<file path="config.mk">
export PLATFORM = ihp-sg13g2
export DESIGN_NAME = mem_datos_sync
export DESIGN_NICKNAME = d
export VERILOG_FILES = /design/src/rtl/mem_pkg.sv /design/src/rtl/mem_load_align.sv /design/src/rtl/mem_datos_sync.sv
export SDC_FILE = /design/constraint.sdc
export NUM_CORES = 2
export LEC_CHECK = 0
export BUFFER_PORTS_ARGS = -buffer_cell sg13g2_buf_1
export CORE_ASPECT_RATIO = 0.9
export CORE_MARGIN = 25
export CORE_UTILIZATION = 60
export DETAILED_ROUTE_END_ITERATION = 7
export PLACE_DENSITY = 0.88
export SYNTH_ARGS = -nofsm -noshare
export SYNTH_HDL_FRONTEND = slang
export SYNTH_SLANG_ARGS = --single-unit
</file>
<file path="constraint.sdc">
create_clock -name clk -period 2.3 [get_ports clk]
set_clock_uncertainty 0.05 [all_clocks]
set_input_delay 0.46 -clock clk [delete_from_list [all_inputs] [get_ports clk]]
set_output_delay 0.46 -clock clk [all_outputs]
set_load 0.02 [all_outputs]
</file>
<file path="src/rtl/mem_pkg.sv">
// Shared encodings and the store lane-mask helper for the data memory.
package mem_pkg;

  localparam int unsigned DATA_W = 32;
  localparam int unsigned LANES  = 4;

  typedef enum logic [1:0] {
    SZ_BYTE = 2'b00,
    SZ_HALF = 2'b01,
    SZ_WORD = 2'b10,
    SZ_ILL  = 2'b11
  } size_e;

  typedef enum logic {
    ST_CLEAR = 1'b0,
    ST_RUN   = 1'b1
  } state_e;

  // Byte lanes touched by a store of the given size at the given lane offset
  function automatic logic [LANES-1:0] lane_mask(input size_e size, input logic [1:0] lane);
    logic [LANES-1:0] m;
    m = '0;
    case (size)
      SZ_BYTE: m = 4'b0001 << lane;
      SZ_HALF: m = lane[1] ? 4'b1100 : 4'b0011;
      SZ_WORD: m = 4'b1111;
      default: m = '0;
    endcase
    return m;
  endfunction

endpackage

</file>
<file path="src/rtl/mem_load_align.sv">
// Right-aligns the selected byte/half of a memory word and extends it.
module mem_load_align
  import mem_pkg::*;
(
  input  logic [DATA_W-1:0] word,
  input  logic [1:0]        lane,
  input  size_e             size,
  input  logic              uns,
  output logic [DATA_W-1:0] data_c
);

  logic [7:0]  byte_c;
  logic [15:0] half_c;

  // Lane select followed by sign or zero extension
  always_comb begin
    byte_c = word[8*lane +: 8];
    half_c = lane[1] ? word[31:16] : word[15:0];
    data_c = word;
    case (size)
      SZ_BYTE: data_c = uns ? {24'h0, byte_c} : {{24{byte_c[7]}}, byte_c};
      SZ_HALF: data_c = uns ? {16'h0, half_c} : {{16{half_c[15]}}, half_c};
      default: data_c = word;
    endcase
  end

endmodule

</file>
<file path="src/rtl/mem_datos_sync.sv">
// Synchronous byte-addressed data memory with post-reset clear and error reporting.
module mem_datos_sync
  import mem_pkg::*;
#(
  parameter int unsigned DEPTH          = 64,
  parameter int unsigned ADDR_W         = 32,
  parameter bit          CLEAR_ON_RESET = 1'b1
) (
  input  logic              clk,
  input  logic              reset,
  input  logic              req_valid,
  output logic              req_ready,
  input  logic              req_we,
  input  logic [ADDR_W-1:0] req_addr,
  input  logic [1:0]        req_size,
  input  logic              req_unsigned,
  input  logic [31:0]       req_wdata,
  output logic              rsp_valid,
  output logic [31:0]       rsp_rdata,
  output logic              rsp_err,
  output logic              init_done
);

  localparam int unsigned AW = $clog2(DEPTH);

  logic [DATA_W-1:0] mem [DEPTH];

  state_e            state_q, state_d;
  logic [AW-1:0]     cnt_q;
  logic              clr_we_c, ready_d;

  size_e             size_c;
  logic [AW-1:0]     idx_c;
  logic [1:0]        lane_c;
  logic              acc_c, err_c, st_we_c;
  logic [LANES-1:0]  wmask_c;
  logic [DATA_W-1:0] bmask_c, wrep_c, rd_word_c, merged_c, ld_c;

  // State register
  always_ff @(posedge clk) begin
    if (reset) begin
      if (CLEAR_ON_RESET) state_q <= ST_CLEAR;
      else                state_q <= ST_RUN;
    end else begin
      state_q <= state_d;
    end
  end

  // Next state: leave CLEAR after the last word has been zeroed
  always_comb begin
    state_d = state_q;
    case (state_q)
      ST_CLEAR: if (cnt_q == AW'(DEPTH - 1)) state_d = ST_RUN;
      ST_RUN:   state_d = ST_RUN;
      default:  state_d = ST_RUN;
    endcase
  end

  // FSM outputs: clear-write strobe and next value of ready/done
  always_comb begin
    clr_we_c = 1'b0;
    ready_d  = 1'b0;
    if (state_q == ST_CLEAR && !reset) clr_we_c = 1'b1;
    if (state_d == ST_RUN) ready_d = 1'b1;
  end

  // Clear address counter
  always_ff @(posedge clk) begin
    if (reset)                   cnt_q <= '0;
    else if (state_q == ST_CLEAR) cnt_q <= cnt_q + AW'(1);
  end

  // Handshake status registers; init_done tracks ready since RUN is terminal
  always_ff @(posedge clk) begin
    if (reset) begin
      req_ready <= 1'b0;
      init_done <= 1'b0;
    end else begin
      req_ready <= ready_d;
      init_done <= ready_d;
    end
  end

  // Request decode, error check and store-data merge
  always_comb begin
    size_c    = size_e'(req_size);
    idx_c     = req_addr[AW+1:2];
    lane_c    = req_addr[1:0];
    acc_c     = req_valid && req_ready && !reset;
    err_c     = ((req_addr >> (AW + 2)) != '0) ||
                (size_c == SZ_ILL) ||
                (size_c == SZ_HALF && lane_c[0]) ||
                (size_c == SZ_WORD && lane_c != 2'b00);
    st_we_c   = acc_c && req_we && !err_c;
    wmask_c   = lane_mask(size_c, lane_c);
    bmask_c   = {{8{wmask_c[3]}}, {8{wmask_c[2]}}, {8{wmask_c[1]}}, {8{wmask_c[0]}}};
    case (size_c)
      SZ_BYTE: wrep_c = {4{req_wdata[7:0]}};
      SZ_HALF: wrep_c = {2{req_wdata[15:0]}};
      default: wrep_c = req_wdata;
    endcase
    rd_word_c = mem[idx_c];
    merged_c  = (rd_word_c & ~bmask_c) | (wrep_c & bmask_c);
  end

  mem_load_align u_align (
    .word   (rd_word_c),
    .lane   (lane_c),
    .size   (size_c),
    .uns    (req_unsigned),
    .data_c (ld_c)
  );

  // Storage array: clear sequencer has priority, then accepted stores
  always_ff @(posedge clk) begin
    if (clr_we_c)     mem[cnt_q] <= '0;
    else if (st_we_c) mem[idx_c] <= merged_c;
  end

  // One-cycle response pulse with registered load data
  always_ff @(posedge clk) begin
    if (reset) begin
      rsp_valid <= 1'b0;
      rsp_err   <= 1'b0;
      rsp_rdata <= '0;
    end else begin
      rsp_valid <= acc_c;
      rsp_err   <= acc_c && err_c;
      rsp_rdata <= (acc_c && !req_we && !err_c) ? ld_c : '0;
    end
  end

endmodule

</file>
# --- Word level (Yosys, flattened, before mapping) ---
# Memories as Yosys holds them, arrays and structs flattened.
# Index checks and enable logic that the tools add are counted.
# W data, S select, Z words.
classes:
  add_sub_neg: 1
  n_eq_ne: 4
  n_shift: 2
  muxes: 19
  bitwise_logic: 6
  reduce_logical: 21
op_table:
  columns: ["op", "count"]
  rows:
  - ["$pmux W32 S2", 2]
  - ["$mux W32", 3]
  - ["$and A32 B32 Y32", 2]
  - ["$not A32 Y32", 1]
  - ["$or A32 B32 Y32", 1]
  - ["$reduce_bool A32 Y1", 1]
  - ["$reduce_or A32 Y1", 1]
  - ["$shiftx A32 B6 Y8", 1]
  - ["$mux W16", 1]
  - ["$pmux W4 S3", 1]
  - ["$logic_and A1 B1 Y1", 10]
  - ["$mux W1", 9]
  - ["$add A6 B1 Y6 const B", 1]
  - ["$eq A6 B6 Y1 const B", 1]
  - ["$mux W6", 1]
  - ["$eq A2 B2 Y1 const B", 2]
  - ["$mux W4", 1]
  - ["$shl A1 B2 Y4 const A", 1]
  - ["$logic_not A1 Y1", 3]
  - ["$logic_or A1 B1 Y1", 3]
  - ["$eq A2 B1 Y1 const B", 1]
  - ["$logic_not A2 Y1", 1]
  - ["$not A1 Y1", 2]
  - ["$pmux W1 S2", 1]
  - ["other kinds (2)", 2]
totals:
  regBits: 42
  ramBits: 2048
  out_inout_bits: 36
  mem_count: 1
mem_list:
  columns: ["memory", "depth", "word_bits", "rd", "rd_ports_with_merged_regs", "wr", "line", "source"]
  rows:
  - ["mem", 64, 32, 1, 0, 1, "mem_datos_sync.sv:26", "logic [DATA_W-1:0] mem [DEPTH];"]

# --- Depth between registers and ports, before layout ---
logic_depth:
  ltp_word: 11
  mapped_depth: 16
  mapped_depth_nobuf: 8

# --- Cells and area by module ---
# A second synthesis with hierarchy kept.
unflattened:
  cells_unflattened: 9624
  hier_area_um2: 192249.8
by_module_without_submodules:
  columns: ["mod", "instances", "cells_per_inst", "area_each_um2"]
  rows:
  - ["mem_datos_sync", 1, 9500, 191014.8]
  - ["mem_load_align", 1, 124, 1235.0]

# --- Worst setup path after synthesis ---
# OpenSTA, ideal clock, no wires.
synth_timing:
  kind: "input-to-reg"
  startpoint: "input port req_addr[4]"
  endpoint: "memory mem[10][14]"
  setup_time_ps: 122
  arrival_time_ps: 1896
  t_required_ps: 2128
  slack_ps: 233
  path_stages: 14
  path_buffers: 8
  path_cell_list: "buf_16 buf_16 buf_16 buf_16 buf_16 mux4_1 mux4_1 mux2_1 mux2_1 o21ai_1 buf_2 buf_8 buf_8 o21ai_1"
synth_via:
  elab_chain_cells: 4
  word_cells_on_any_way: 5
  cone_classes: "2 x mux; 2 x bitwise; 1 x memory"
synth_lines:
  columns: ["element", "line", "source"]
  rows:
  - ["from (decl)", "mem_datos_sync.sv:14", "input logic [ADDR_W-1:0] req_addr,"]
  - ["$mem_v2 Z64 W32", null, null]
  - ["$and A32 B32 Y32", "mem_datos_sync.sv:103", "merged_c = (rd_word_c & ~bmask_c) | (wrep_c & bmask_c);"]
  - ["$or A32 B32 Y32", "mem_datos_sync.sv:103", null]
  - ["$mux W32 (no line)", null, null]
  - ["to (decl)", "mem_datos_sync.sv:26", null]
# Parallel ways exist; a longest one is shown, timed or not.

# --- Final worst setup path ---
layout_timing:
  startpoint: "input port req_addr[2]"
  endpoint: "memory mem[10][13]"
# Same word-level chain as after synthesis.

==> results.sh <==
export IMPL_grt_overflow=0
export IMPL_global_route_usage_total_pct=22.8
export IMPL_synth_xor_area_share_pct=0.0374
export IMPL_cell_count_after_placement=12107
export IMPL_die_w_um=649
export IMPL_timing_worst_slew_pin_value_ns=0.760
export IMPL_power_leakage_nw=7730
export IMPL_post_route_ant_nets=0
export IMPL_wl_metal2_mm=291
export IMPL_timing_critical_path_arrival_ns=3.09
export IMPL_ir_drop_uv=18300
export IMPL_post_route_min_period_ns=2.95
export IMPL_rsz0062_at_grt="true"
export IMPL_grt_start_max_net_pins=17
export IMPL_synth_compound_area_share_pct=11.0
export IMPL_synth_warnings=1
export IMPL_crit_required_ns=2.44
export IMPL_achievable_clock_frequency_ghz=0.339
export IMPL_worstHoldPathType="register to register"
export IMPL_clk_latency_ns=0.49
export IMPL_critical_path_peak_fanout=8
export IMPL_drt_first_pass_iters=8
export IMPL_via_per_inst=8.99
export IMPL_via_count_of_the_first_global_routing_pass=96631
export IMPL_muxShareOfSynthArea_pct=11.7
export IMPL_grt_pass1_wl_mm=961
export IMPL_status="finished with violations"
export IMPL_cellPowerDensity_mw_per_mm2=371
export IMPL_nNetsFinal=12932
export IMPL_max_cap_violations=0
export IMPL_initialDrtViolationCount=23777
export IMPL_grt_antenna_before_repair=1
export IMPL_final_layout_size_suffix_gt1_share_pct=20.0
export IMPL_cts_num_sinks=2089
export IMPL_gp_congestion=0.583
export IMPL_cts_root_buffer_cell="buf_16"
export IMPL_part_of_the_yosys_area_used_for_sequential_elements_pct=52.8
export IMPL_core_region_area_mm2=0.321
export IMPL_num_rows=142
export IMPL_yosys_most_used_dff="dfrbpq_1"
export IMPL_hold_viol=0
export IMPL_die_height_um=589
export IMPL_floorplan_tapcells=0
export IMPL_ys_ff_latch=2089
export IMPL_clock_path_buffers=4
export IMPL_ios=107
export IMPL_detailed_place_hpwl_mm=372
export IMPL_initial_utilization_pct=60.3
export IMPL_p_total_mw=90.5
export IMPL_number_of_instances_in_the_synthesized_netlist=8885
export IMPL_remaining_drc_errors=1
export IMPL_syn2layout_area_growth_pct=25.9
export IMPL_finalNonFillerCells=12888
export IMPL_metal3WireLength_mm=263
export IMPL_relSlewSlack_pct=69.7
export IMPL_drt_wirelength_per_cell_um=65.0
export IMPL_layout_setup_ws_ns=-0.650
export IMPL_io_buffers=106
export IMPL_synth_area_mm2=0.194
export IMPL_totalWireLength_mm=838
export IMPL_routed_wire_length_on_metal4_mm=261
export IMPL_clk_pin_slew_ns=0.03
export IMPL_timing_max_transition_violations_final=0
export IMPL_clock_tree_htree_level_count=6
export IMPL_cts_inserted_buffers=343
export IMPL_avgSynthCellArea_um2=21.8
export IMPL_violated_checks="design-rule violations, max-fanout violations, negative setup slack"
export IMPL_setup_worst_path_class="input pin to register"
export IMPL_kind_of_capture_point_of_the_worst_setup_path="register"
export IMPL_cts_tree="built"
export IMPL_synth_simple_gate_area_share_pct=11.4
export IMPL_setup_viol=2051
export IMPL_final_min_period_over_clock_period_pct=128
export IMPL_via_count=115899
export IMPL_synth_comb_area_leader="buffers and inverters"
export IMPL_netlist_cell_type_count=43
export IMPL_drv_fanout=2
export IMPL_floorplan_die_area_mm2=0.383
export IMPL_start_kind="input pin"
## per-layer routing
layer | global-route usage (%) | vias up | share of wire [%]
Metal2 | 52.1 | 52933 | 35
Metal5 | 0.834 | - | 2.7
Metal3 | 27.7 | 20543 | 31
Metal4 | 14.4 | 3495 | 31
Metal1 | - | 38928 | -
## cell usage in the layout, fill, tap and decap left out, types with 4 or more instances in the layout
cell type,count
nand4_1,9
nor2_1,178
mux2_1,207
o21ai_1,2164
buf_8,679
nand2_1,1829
antennanp,9
or4_1,4
a21oi_1,62
nor2_2,17
dfrbpq_1,2082
and2_1,30
nor3_2,4
a21o_1,10
inv_4,4
nor4_1,25
nand3_1,51
nor4_2,29
nor2b_2,11
nand2_2,412
mux2_2,20
or2_1,10
a22oi_1,43
mux4_1,488
nand2b_1,56
xnor2_1,4
tiehi,2089
inv_1,12
buf_16,628
buf_1,875
a21o_2,5
a221oi_1,19
nor3_1,25
nor2b_1,23
a21oi_2,24
nand2b_2,5
buf_4,377
dfrbpq_2,7
buf_2,345
## sequential cells by signal (all words and copies together) (netlist names)
name,cells
cnt_q,6
mem,2048
rsp_err,1
rsp_rdata,32
rsp_valid,1
state_q,1
## worst max-delay path, stage by stage
cell	delay, ns
buf_16	0.07
buf_8	0.08
buf_16	0.07
buf_8	0.11
buf_16	0.11
buf_1	0.09
buf_8	0.11
mux4_1	0.25
nor3_1	0.06
nor2_1	0.17
nand4_1	0.18
buf_4	0.13
mux2_2	0.18
nand2_1	0.08
nand3_1	0.18
buf_8	0.15
buf_2	0.12
o21ai_1	0.47
## cell families after synthesis
| group | count (synthesis) |
|---|---|
| multiplexers | 715 |
| buffers and inverters | 1014 |
| AND/OR/NAND/NOR | 2734 |
| XOR/XNOR | 5 |
| other | 1 |
| flip-flops | 2089 |
| AO/OA/AOI/OAI | 2327 |
## Yosys cell counts, types with 19 or more instances
cell type / count / area (µm²)
mux4_1: 488 / 18600
buf_2: 86 / 780
buf_16: 239 / 10800
o21ai_1: 2164 / 19600
and2_1: 32 / 290
nand2b_1: 61 / 553
dfrbpq_1: 2089 / 102000
mux2_1: 224 / 4060
a22oi_1: 43 / 466
buf_8: 443 / 10400
nor2b_1: 31 / 281
buf_4: 203 / 2950
nand2_1: 1888 / 13700
a221oi_1: 19 / 276
nor2_1: 192 / 1390
nor3_1: 28 / 254
nand3_1: 51 / 463
nor4_1: 42 / 457
nand2_2: 353 / 3840
a21oi_1: 78 / 708
buf_1: 28 / 203
## final cells by class
type                            instances  area, µm²
Antenna cell                            9       49.0
Sequential cell                      2089     102000
Timing Repair Buffer                 2542      43000
Clock buffer                          362      16400
Multi-Input combinational cell       5781      66800
Fill cell                            8818      77300
Tie cell                             2089      15200
Clock inverter                          1       5.44
Inverter                               15        103
## stage by stage
step	worst slack (ns)	util (%)	instance area (µm²)	setup TNS (ns)	hold WS [ns]
after floorplan	0.233	-	209000	0	0.210
after CTS	-0.134	73.2	235000	-2.97	0.0962
after global placement	-0.923	67.1	216000	-855.32	0.219
after detailed placement	-1.22	67.1	216000	-1366.87	0.225
final	-0.650	75.9	244000	-388.57	0.235
after global routing	-0.364	75.9	244000	-193.85	0.139
## where the power goes
group / internal (mW) / switching (mW) / total [mW]
logic: 1.86 / 2.49 / 4.35
registers: 49.2 / 0.00485 / 49.2
clock network: 23.0 / 14.0 / 37.0
total: 74.0 / 16.5 / 90.5
## worst paths after layout
check,from,end,slack (ns),cells after the start
max reg2reg,state_q$_SDFF_PP0_,mem[38][24]$_DFFE_PP_,-0.44,13
max,req_addr[2],mem[10][13]$_DFFE_PP_,-0.65,18
min reg2reg,mem[27][6]$_DFFE_PP_,mem[27][6]$_DFFE_PP_,0.23,2
min,mem[27][6]$_DFFE_PP_,mem[27][6]$_DFFE_PP_,0.23,2
## repair_timing
action	in CTS	in global routing
setup buffers	111	345
gates resized for setup	233	721
hold buffers	0	0
endpoints found under the setup margin	1857	1675
pin swaps	120	239
(Power assumes the default switching activity.)
